==> src/rtl/tdm_demux.sv <==
// tdm_demux: TDM serial receiver that splits NCH slots of W bits into per-channel registers.
// Define TDM_DEMUX_STRICT_SYNC_EN to make frame_sync mandatory at every frame boundary.
module tdm_demux #(
    parameter int NCH = 4,
    parameter int W   = 8
) (
    input  logic             clk,
    input  logic             rst_n,
    input  logic             din,
    input  logic             din_en,
    input  logic             frame_sync,
    output logic [NCH*W-1:0] ch_data,
    output logic [NCH-1:0]   ch_valid,
    output logic             frame_done,
    output logic             locked,
    output logic             sync_err
);
    localparam int BW = $clog2(W);
    localparam int SW = $clog2(NCH);
`ifdef TDM_DEMUX_STRICT_SYNC_EN
    localparam logic STRICT = 1'b1;
`else
    localparam logic STRICT = 1'b0;
`endif

    typedef enum logic {IDLE, RECV} state_t;

    state_t           state_q;
    logic [BW-1:0]    bit_q;
    logic [SW-1:0]    slot_q;
    logic [W-1:0]     sr_q;
    logic [NCH*W-1:0] data_q;
    logic [NCH-1:0]   valid_q;
    logic             done_q;
    logic             err_q;
    logic [W-1:0]     sr_d;
    logic             boundary;
    logic             last_bit;
    logic             last_slot;

    assign sr_d      = {sr_q[W-2:0], din};
    assign boundary  = (bit_q == '0) && (slot_q == '0);
    assign last_bit  = (bit_q == BW'(W - 1));
    assign last_slot = (slot_q == SW'(NCH - 1));

    // Strobes self-clear every edge; everything else moves only on sample edges.
    always_ff @(posedge clk or negedge rst_n) begin
        if (!rst_n) begin
            state_q <= IDLE;
            bit_q   <= '0;
            slot_q  <= '0;
            sr_q    <= '0;
            data_q  <= '0;
            valid_q <= '0;
            done_q  <= 1'b0;
            err_q   <= 1'b0;
        end else begin
            valid_q <= '0;
            done_q  <= 1'b0;
            err_q   <= 1'b0;
            if (din_en) begin
                case (state_q)
                    IDLE: begin
                        if (frame_sync) begin
                            sr_q    <= sr_d;
                            bit_q   <= BW'(1);
                            slot_q  <= '0;
                            state_q <= RECV;
                        end
                    end
                    RECV: begin
                        if (frame_sync && !boundary) begin
                            // Misaligned sync: drop the partial slot and restart at slot 0.
                            err_q  <= 1'b1;
                            sr_q   <= sr_d;
                            bit_q  <= BW'(1);
                            slot_q <= '0;
                        end else if (STRICT && boundary && !frame_sync) begin
                            err_q   <= 1'b1;
                            bit_q   <= '0;
                            slot_q  <= '0;
                            state_q <= IDLE;
                        end else begin
                            sr_q <= sr_d;
                            if (last_bit) begin
                                data_q[slot_q*W +: W] <= sr_d;
                                valid_q[slot_q]       <= 1'b1;
                                done_q                <= last_slot;
                                bit_q                 <= '0;
                                slot_q                <= last_slot ? '0 : slot_q + 1'b1;
                            end else begin
                                bit_q <= bit_q + 1'b1;
                            end
                        end
                    end
                    default: state_q <= IDLE;
                endcase
            end
        end
    end

    assign ch_data    = data_q;
    assign ch_valid   = valid_q;
    assign frame_done = done_q;
    assign locked     = (state_q == RECV);
    assign sync_err   = err_q;
endmodule
==> config.mk <==
export PLATFORM = asap7
export DESIGN_NAME = tdm_demux
export DESIGN_NICKNAME = d
export VERILOG_FILES = /design/src/rtl/tdm_demux.sv
export SDC_FILE = /design/constraint.sdc
export NUM_CORES = 1
export LEC_CHECK = 0
export ABC_CLOCK_PERIOD_IN_PS = 320
export BUFFER_PORTS_ARGS = -buffer_cell BUFx4_ASAP7_75t_R
export CAP_MARGIN = 5
export CORE_UTILIZATION = 25
export CORNER = TC
export CTS_BUF_LIST = BUFx4_ASAP7_75t_R
export DETAILED_ROUTE_END_ITERATION = 6
export RECOVER_POWER = 50
export SETUP_SLACK_MARGIN = 10.0
export SLEW_MARGIN = 0
export SYNTH_ARGS = -nofsm -noshare
export SYNTH_HDL_FRONTEND = slang
export SYNTH_SLANG_ARGS = --single-unit
export TNS_END_PERCENT = 20
==> constraint.sdc <==
# times in ps, capacitances in fF
create_clock -name clk -period 320 [get_ports clk]
set_input_delay 64 -clock clk [delete_from_list [all_inputs] [get_ports clk]]
set_output_delay 64 -clock clk [all_outputs]
set_load 1 [all_outputs]
==> impl_results.md, run 1 <==
- VDD IR max: around 2.6 mV
- Via count: between 2000 and 2500
- Crit path launch: slot_q[1]
- Post-CTS setup buffers: 0
- Starting density of the core: 0.258
- P_int: 295 uW
- WP data required: around 360 ps
- Synth top area share: 0.558
- Net Switching: approximately 150 uW
- Core box area: approximately 130 sq um
- Die area: approximately 190 sq um
- Slew Limit Fails: 0
- CP startpoint kind: flop
- Diodes inserted: 0
- Via density: ~5.5
- Critical Path AT: 323 ps
- Post-Route WL: 642 um
- Cells after Synth: 225
- CP cell instances: AND2x2 -> AND5x1 -> OA21x2
- Drc violations: 0
- Max Clk Rate: 3580 MHz
- Yosys cell types: 25
- Global Route Usage Sum: 0.0433
- Synth area leader: DFFASRHQNx1
- DR iter-0 viols: 33
- Pwr/cell area: 10500 nW/um^2
- Pre-CTS setup slack: 33.2 ps
- Clock Skew: 4.30 ps
- Core Util, Final: 0.322
- Comb pwr share: 0.273
- CTS Root Cell: BUFx4
- Placed inst area: 41.7 sq um
- Wirelength per Cell: 1.63 um
- Synth Flop Type: DFFASRHQNx1
- Finished Cell Area: 42.3 sq um
- First-pass GRT wire length: 1.01 mm
- Outcome: finished clean
- Dpl hpwl: roughly 470 um
- Number of global-route vias before repair: between 2000 and 2500
- Setup violators final: 0
- Die width: 13.7 um
- Clock Tree Buf Depth: 2
- Slew margin rel.: 0.263
- H-tree levels: 2
- Placer Congestion: 0.509
- Die height: 13.7 um
- Avg Cell Area, Syn: 0.151 sq um
- CTS Buf Count: 5
- Post-DRT Antenna Nets: 0
- Final Hold Viols: 0
- Static leakage: ~34 nW
- Layout cell share with drive strength beyond 1: 0.328
- Critical R2R Launch: slot_q[1]
- Row count: 42
- Sequential share of power: 0.490
- Post-CTS Hold Buffers: 0
- RSZ-0062 raised after global routing: no
- Yosys warnings: 1
- Largest net degree at the start of global routing: 51
- Worst path slowest cell: AND5x1
- Synthesized flop and latch total: 50
- Setup TNS: 0 ps
- Worst min path class: input pin to flop
- Io pins: 44
- Area Growth Syn to Fin: 24.6%
- Clock sink total: 50
- Clock power frac: 0.236
- CP max stage delay: 99 ps
- Final WS setup: 41.0 ps
- Worst Tran Pin Value: 236 ps
- Worst setup EP type: flop
- Clock slew at reported path FFs: 31 ps
- Period utilization: 0.872
- Async set or reset register ratio after synthesis: 1.00
- Final nets: 315
- Resized Gates After CTS: 0
- Ranking of synthesized cells by area: DFFASRHQNx1 (56%), AOI21x1 (9.6%), AND2x2 (8.0%)
- Worst skew pair latency: 59 ps
- Final min period: 279 ps
- Max_cap viols: 0
- Critical path class: flop to flop
- IO buf count: 43
- Sw frac: 0.332
- Total global routing overflow: 0
- CTS tree: done
- Seq/Total Area, Yosys: 0.558
- Peak fanout along the critical path: 17
- Post-Syn Area: 34.0 sq um
- Drt first pass iters: 3
- Min-delay src: frame_sync
==> sequential cells by signal, summed over array words and instances (netlist names) <==
name,count
ch_valid,3
sync_err,1
locked,1
frame_done,1
slot_q,2
ch_data,32
sr_q,7
bit_q,3
==> power groups by stage <==
stage	registers (mW)	clock network, mW	logic [mW]
3_3_place_gp	0.223	0	0.123
5_1_grt	0.219	0.112	0.128
4_1_cts	0.217	0.107	0.124
3_5_place_dp	0.223	0	0.123
6_report	0.217	0.105	0.121
2_1_floorplan	0.211	0	0.0901
==> layout by cell type (no fill, tap or decap) <==
master,instances
INVx8,1
OA21x2,11
INVx5,2
OR3x1,2
DFFASRHQNx1,50
BUFx3,2
NOR3x1,1
OAI21x1,3
INVx1,45
BUFx2,2
AOI21x1,28
AND4x1,4
NAND2x1,9
NOR2x1,3
AO21x2,2
OR5x1,4
AND2x2,31
AO221x1,1
AO21x1,6
AND5x1,3
OR2x2,1
INVx4,2
BUFx4,47
TIEHIx1,50
OA211x2,1
==> cell type report <==
cell class | count | area (sq um)
clock buffer | 5 | 0.510
fill | 639 | 89.3
clock inverter | 3 | 0.350
sequential | 50 | 19.0
inverter | 47 | 2.14
multi-input combinational | 110 | 11.1
tie | 50 | 2.19
tap | 84 | 2.45
timing repair buffer | 46 | 4.61
==> Yosys cell counts (2+ instances only) <==
master and instances:
AND2x2 31, AND4x1 4, AND5x1 2, AO21x1 6, AO21x2 2, AOI21x1 28, BUFx2 12, BUFx6f 3
DFFASRHQNx1 50, INVx1 45, INVx4 2, NAND2x1 9, NOR2x1 3, OA21x2 11, OAI21x1 3, OR3x1 2
OR5x1 4
==> path summary, 6_finish.rpt <==
kind / to / slack (ps) / depth (start not counted)
hold / removal: sync_err / 31 / 2
setup reg to reg: ch_data[7] / 41 / 3
max in group asynchronous: sr_q[6] / 228 / 1
setup / recovery: ch_data[7] / 41 / 3
hold reg to reg: ch_data[0] / 55 / 1
min in group asynchronous: bit_q[0] / 43 / 1
==> metal layers <==
metal / vias to the layer above / track usage / routed length (um)
M5: 0 / 0.0125 / 18
M3: 95 / 0.0903 / 330
M2: 1221 / 0.0945 / 257
M6: 0 / 0 / 0
M1: 816 / - / -
M7: - / 0 / 0
M4: 29 / 0.0135 / 36
==> metrics by stage <==
step	hold slack, ps	power, mW	std cells
global route	28.5	0.459	395
detailed placement	57.5	0.346	387
floorplan	42.8	0.301	274
global placement	56.9	0.345	387
CTS	24.1	0.448	395
finish	30.6	0.442	395
==> worst max-delay path: cells and delay by family (launching register included) <==
family	cells	cell delay, ps
simple gates	2	128
flops	1	86
compound gates	1	44
==> cells by family after synthesis <==
kind of cell / share of synthesized area
other: 0.00129
buffers and inverters: 0.108
DFF: 0.558
AOI/OAI and AO/OA: 0.169
and+or+nand+nor: 0.164
Power figures use the tool's default switching activity.
==> inputs of run 2 (changes only) <==
--- a/config.mk
+++ b/config.mk
@@ -5,6 +5,7 @@
 export SDC_FILE = /design/constraint.sdc
 export NUM_CORES = 1
 export LEC_CHECK = 0
+export ABC_AREA = 1
 export ABC_CLOCK_PERIOD_IN_PS = 320
 export BUFFER_PORTS_ARGS = -buffer_cell BUFx4_ASAP7_75t_R
 export CAP_MARGIN = 5
@@ -13,6 +14,7 @@
 export CTS_BUF_LIST = BUFx4_ASAP7_75t_R
 export DETAILED_ROUTE_END_ITERATION = 6
 export RECOVER_POWER = 50
+export REMOVE_ABC_BUFFERS = 1
 export SETUP_SLACK_MARGIN = 10.0
 export SLEW_MARGIN = 0
 export SYNTH_ARGS = -nofsm -noshare
==> constraint.sdc (replaced) <==
# times in ps, capacitances in fF
create_clock -name clk -period 320 [get_ports clk]
set_input_delay 16 -clock clk [delete_from_list [all_inputs] [get_ports clk]]
set_output_delay 16 -clock clk [all_outputs]
set_load 1 [all_outputs]
==> run 2 against run 1 <==
Fmax down 7.7%. Combinational power up 130%. Via count is 7.6% higher. Critical path depth up 3. Hold slack worse by 24 ps. Power increased by 37%. Clock power decreased by 12%. Global-route usage up 0.16 points. Area after synthesis increased by 8.9%.
==> impl_results.md, run 2 <==
- Synth Flop Type: DFFASRHQNx1
- Max_cap viols: 0
- Register Area: 19.0 sq um
- Period utilization: 0.945
- Seq/Total Area, Yosys: 0.512
- Yosys warnings: 1
- Critical R2R Launch: bit_q[0]
- DR iter-0 viols: 17
- Max Clk Rate: around 3300 MHz
- VDD IR max: 3.00 mV
- Clock slew at reported path FFs: about 29 ps
- Drc violations: 0
- H-tree levels: 2
- Multi-input gate area: 14.7 sq um
- Die area: about 200 sq um
- Most numerous cell in the Yosys netlist: NOR2x1
- CP cell instances: NOR2x1 -> NAND2x1 -> NOR2x1 -> NAND3x1 -> NOR2x1 -> NOR2x1
- Setup violators final: 0
- Core Util, Final: 0.326
- Number of global-route vias before repair: approximately 2200
- Critical Path AT: around 340 ps
- Worst Tran Pin Value: 224 ps
- Via count: 2326
- First-pass GRT wire length: about 1.1 mm
- Fillcell total: about 690
- R2r endpoint: ch_data[6]
- Largest net degree at the start of global routing: 51
- Slew Limit Fails: 0
- CP max stage delay: 86 ps
- Synth top area share: 0.512
- Diodes inserted: 0
- Worst reg2reg setup slack: 18 ps
- Via density: a little over 5
- Finished Cell Area: 46.8 sq um
- Starting density of the core: 0.258
- Crit path launch: bit_q[0]
- IO buf count: 43
- Sw frac: 0.405
- Pwr/cell area: 12900 nW/um^2
- Worst min path class: input pin to flop
- Outcome: finished clean
- Setup TNS: 0 ps
- Global Route Usage Sum: 0.0449
- Yosys cell types: 20
- Reg2Reg Depth: 6
- Most common cell after layout, fill and taps aside: NOR2x1
- Worst setup EP type: flop
- Most frequent cells in the layout: NOR2x1 (76), INVx1 (57), DFFASRHQNx1 (50), TIEHIx1 (50), BUFx4 (48)
- Post-DRT Antenna Nets: 0
- Clock Tree Buf Depth: 2
- CP top delay family: simple AND/OR/NAND/NOR gates
- Post-CTS setup buffers: 0
- Total global routing overflow: 0
- Critical Path End: ch_data[6]
- Area Growth Syn to Fin: 26.6%
- Synth cell count leaders: NOR2x1 (76), INVx1 (56), DFFASRHQNx1 (50), AOI21x1 (34), NAND2x1 (10)
- Cells after Synth: approximately 260
- Core box area: 144 sq um
- Post-Syn Area: between 30 and 40 sq um
- Worst path slowest cell: DFFASRHQNx1
- Drt first pass iters: 3
- Static leakage: 33.2 nW
- Placed inst area: ~46 sq um
- Slew margin rel.: 0.299
- Clock Skew: 3.58 ps
- Die width: 14.2 um
- Io pins: 44
- CTS Root Cell: BUFx4
- Ranking of synthesized cells by area: DFFASRHQNx1 (51%), NOR2x1 (18%), AOI21x1 (11%)
- Clock sink total: 50
- Post-Route WL: 696 um
- Async set or reset register ratio after synthesis: 1.00
- Clock power frac: 0.153
- CTS Buf Count: 5
- Critical path class: flop to flop
- P_int: 360 uW
- Final nets: 371
- Synthesized flop and latch total: 50
- WP buf/inv: 0
- CTS tree: done
- RSZ-0062 raised after global routing: yes
- Most frequent CP cell: NOR2x1
- Peak fanout along the critical path: 9
- Final Hold Viols: 0
- CP startpoint kind: flop
- Row count: between 40 and 50
- CP Depth: 6
- Synth area leader: DFFASRHQNx1
- Die height: roughly 14 um
- Dpl hpwl: 517 um
- Final min period: 302 ps
- Worst skew pair latency: 59 ps
- WP data required: roughly 360 ps
- Net Switching: approximately 240 uW
- Placer Congestion: ~0.5
- Max reg flops: 32
- Avg Cell Area, Syn: 0.140 sq um
- Wirelength per Cell: 1.53 um
- Comb pwr share: 0.461
- Sequential share of power: 0.386
- Layout cell share with drive strength beyond 1: 0.178
## run 2: changes by cell type in the layout (fill, tap and decap cells not counted), sizes merged, moves of 3 or more
cell	before	now
AND2	31	4
NOR2	3	76
BUF	51	58
AOI21	28	34
INV	50	60
OAI21	3	6
AND4	4	1
AND5	3	0
OR5	4	0
NAND3	0	5
OA21	11	0
## run 2: repair_timing
action                     4_1_cts  5_1_grt
hold endpoints to repair        57        0
hold buffers                     6        0
setup endpoints to repair        0       32
gates resized for setup          0        0
## run 2: cells by family after synthesis
logic type / after synthesis / share of synthesized area
buffers and inverters: 65 / 0.0890
and+or+nand+nor: 98 / 0.246
other: 1 / 0.00118
AOI/OAI and AO/OA: 50 / 0.151
DFF: 50 / 0.512
## run 2: how the worst min path moves through the flow
stage	start	endpoint	cells after the start	slack (ps)
after global placement	rst_n	ch_data[14]	1	45
final	din	ch_data[24]	4	7
after CTS	din	ch_data[24]	4	5
after floorplan	rst_n	bit_q[0]	0	-5
after detailed placement	rst_n	ch_data[14]	1	45
after global routing	din	ch_data[24]	4	6
## run 2: layout make-up
cell class,count,area share
Timing Repair Buffer,53,0.111
Tap cell,88,0.0548
Tie cell,50,0.0467
Sequential cell,50,0.405
Clock buffer,5,0.0109
Clock inverter,2,0.00374
Multi-Input combinational cell,148,0.314
Inverter,58,0.0545
## run 2: worst register-to-register path: cells and delay by family (launching register included)
| kind | cells | stage delay [ps] |
|---|---|---|
| flops | 1 | 86 |
| simple gates | 6 | 200 |
## run 2: layer usage
| metal | GRT usage | routed length, um | vias up |
|---|---|---|---|
| M5 | 0.00967 | 15 | 0 |
| M6 | 0 | 0 | 0 |
| M2 | 0.0979 | 277 | 1264 |
| M1 | - | - | 938 |
| M3 | 0.0918 | 350 | 98 |
| M4 | 0.0187 | 52 | 26 |
| M7 | 0 | 0 | - |
## run 2: power groups by stage
stage          logic (mW)  registers, mW  clock network [mW]
3_3_place_gp        0.282          0.238                   0
6_report            0.278          0.234              0.0925
4_1_cts             0.285          0.234              0.0954
2_1_floorplan       0.177          0.236                   0
3_5_place_dp        0.283          0.239                   0
5_1_grt             0.298          0.236               0.100
## run 2: through the flow
stage	cells	worst slack (ps)	total power [mW]	hold WS, ps
finish	454	17.7	0.605	6.72
global route	454	0.874	0.634	5.71
CTS	454	16.3	0.614	5.38
detailed placement	441	18.0	0.522	45.1
global placement	441	21.3	0.520	45.0
floorplan	306	17.2	0.414	-5.16
==> inputs of run 3 (changes only) <==
--- a/config.mk
+++ b/config.mk
@@ -14,9 +14,8 @@
 export CTS_BUF_LIST = BUFx4_ASAP7_75t_R
 export DETAILED_ROUTE_END_ITERATION = 6
 export RECOVER_POWER = 50
-export REMOVE_ABC_BUFFERS = 1
 export SETUP_SLACK_MARGIN = 10.0
-export SLEW_MARGIN = 0
+export SLEW_MARGIN = 25
 export SYNTH_ARGS = -nofsm -noshare
 export SYNTH_HDL_FRONTEND = slang
 export SYNTH_SLANG_ARGS = --single-unit
==> run 3 against run 2 <==
Critical path depth stayed put. Via count is 3.7% higher. Hold slack better by 1.0 ps. Global-route usage is 0.064 points higher. Clock skew is 0.45 ps higher. Critical path type unchanged. Critical endpoint is now ch_data[11].
==> impl_results.md, run 3 (synthesis results as in run 2) <==
- Drt first pass iters: 4
- CP startpoint kind: flop
- Worst path slowest cell: DFFASRHQNx1
- Clock slew at reported path FFs: between 30 and 40 ps
- CP max stage delay: slightly below 90 ps
- Total global routing overflow: 0
- Worst setup EP type: flop
- Critical R2R Launch: bit_q[0]
- Final min period: ~300 ps
- Worst skew pair latency: between 50 and 60 ps
- CP cell instances: NOR2x1 -> NAND2x1 -> NOR2x1 -> NAND3x1 -> NOR2x1 -> NOR2x1
- Worst Hold Path EP: ch_data[24]
- Die area: about 200 sq um
- M4 global-route usage: 0.0163
- Via density: 5.24
- DR iter-0 viols: 57
- Area Growth Syn to Fin: 27.8%
- Number of global-route vias before repair: 2231
- Die height: 14.2 um
- WP data required: approximately 360 ps
- R2r endpoint: ch_data[11]
- Worst Tran Pin Value: 110 ps
- Most frequent CP cell: NOR2x1
- Critical Path AT: 343 ps
- Critical path class: flop to flop
- VDD IR max: 3.48 mV
- Final Hold Viols: 0
- Slew Limit Fails: 0
- Setup TNS: 0 ps
- Max reg flops: 32
- Layout cell share with drive strength beyond 1: 0.191
- Io pins: 44
- Wirelength per Cell: between 1.5 and 2 um
- IO buf count: 43
- Max_cap viols: 0
- Slew margin rel.: 0.655
- Clock Skew: 4.04 ps
- H-tree levels: 2
- CTS Root Cell: BUFx4
- Worst min path class: input pin to flop
- Global Route Usage Sum: 0.0455
- Die width: about 14 um
- Min-delay src: din
- Row count: 44
- Crit path launch: bit_q[0]
- Hold path cells: 4
- Pwr/cell area: between 10000 and 15000 nW/um^2
- Via count: 2412
- M3 layer usage reported by global route: 0.0917
- First-pass GRT wire length: ~1.1 mm
- Worst reg2reg setup slack: 19 ps
- Starting density of the core: 0.258
- Peak fanout along the critical path: 9
- Static leakage: 33.7 nW
- RSZ-0062 raised after global routing: yes
- Period utilization: 0.940
- Drc violations: 0
- Most frequent cells in the layout: NOR2x1 (76), INVx1 (57), DFFASRHQNx1 (50), TIEHIx1 (50), BUFx4 (48)
- Clock Tree Buf Depth: 2
- Final nets: between 300 and 400
- Reg2Reg Depth: 6
- Largest net degree at the start of global routing: just over 50
- Post-CTS setup buffers: 0
- Core Util, Final: 0.329
- Most common cell after layout, fill and taps aside: NOR2x1
- Setup violators final: 0
- Resized Gates After CTS: 0
- Post-Route WL: 718 um
- Outcome: finished clean
- CTS tree: done
- Placer Congestion: 0.514
- Dpl hpwl: about 520 um
- CTS Buf Count: 5
- Post-DRT Antenna Nets: 0
- Core box area: 144 sq um
- Max Clk Rate: around 3300 MHz
- Global routing M2 resource utilization: 0.102
- Diodes inserted: 0
- Most Crowded Layer GR: M2
- Clock sink total: 50
==> run 3: per-layer routing <==
metal | up-vias | routed length [um]
M1 | 949 | -
M2 | 1329 | 284
M4 | 26 | 59
M6 | 0 | 0
M3 | 108 | 352
M5 | 0 | 21
M7 | - | 0
==> run 3: layout make-up <==
class / count / area [sq um]
clock buffer: 5 / 0.510
clock inverter: 3 / 0.262
fill: 713 / 96.4
inverter: 58 / 2.55
multi-input combinational: 148 / 14.7
sequential: 50 / 19.0
tap: 88 / 2.57
tie: 50 / 2.19
timing repair buffer: 58 / 5.55
==> run 3: worst max path at each step <==
stage                       end  slack (ps)  depth (start not counted)
floorplan           ch_data[16]          42                          5
global placement    ch_data[11]          26                          6
detailed placement  ch_data[12]          21                          6
CTS                 ch_data[11]          18                          6
global route        ch_data[11]           6                          6
finish              ch_data[11]          19                          6
==> run 3: per-stage QoR <==
stage / instances / hold WS (ps) / total power [mW] / instance area (sq um) / setup slack (ps)
5_1_grt: 460 / 7.43 / 0.642 / 47.3 / 5.78
4_1_cts: 457 / 7.67 / 0.621 / 47.1 / 18.0
3_3_place_gp: 442 / 43.6 / 0.522 / 45.8 / 25.6
3_5_place_dp: 442 / 45.3 / 0.525 / 45.8 / 21.0
6_report: 460 / 7.75 / 0.613 / 47.3 / 19.3
2_1_floorplan: 313 / -5.16 / 0.423 / 39.1 / 42.3
==> run 3: critical path, delay by kind of cell (launching register included) <==
kind | cells | cell delay, ps
simple gates | 6 | 194
flops | 1 | 87
==> run 3: timing repair <==
item / in CTS / in global routing
hold buffers: 7 / 1
endpoints found under the hold margin: 57 / 5
endpoints found under the setup margin: 0 / 16
==> run 3: power by group <==
part / switching [mW] / internal, mW / total [mW] / leakage (nW)
logic: 0.164 / 0.119 / 0.283 / 25.2
clock network: 0.0635 / 0.0332 / 0.0967 / 0.904
registers: 0.0224 / 0.211 / 0.233 / 7.60
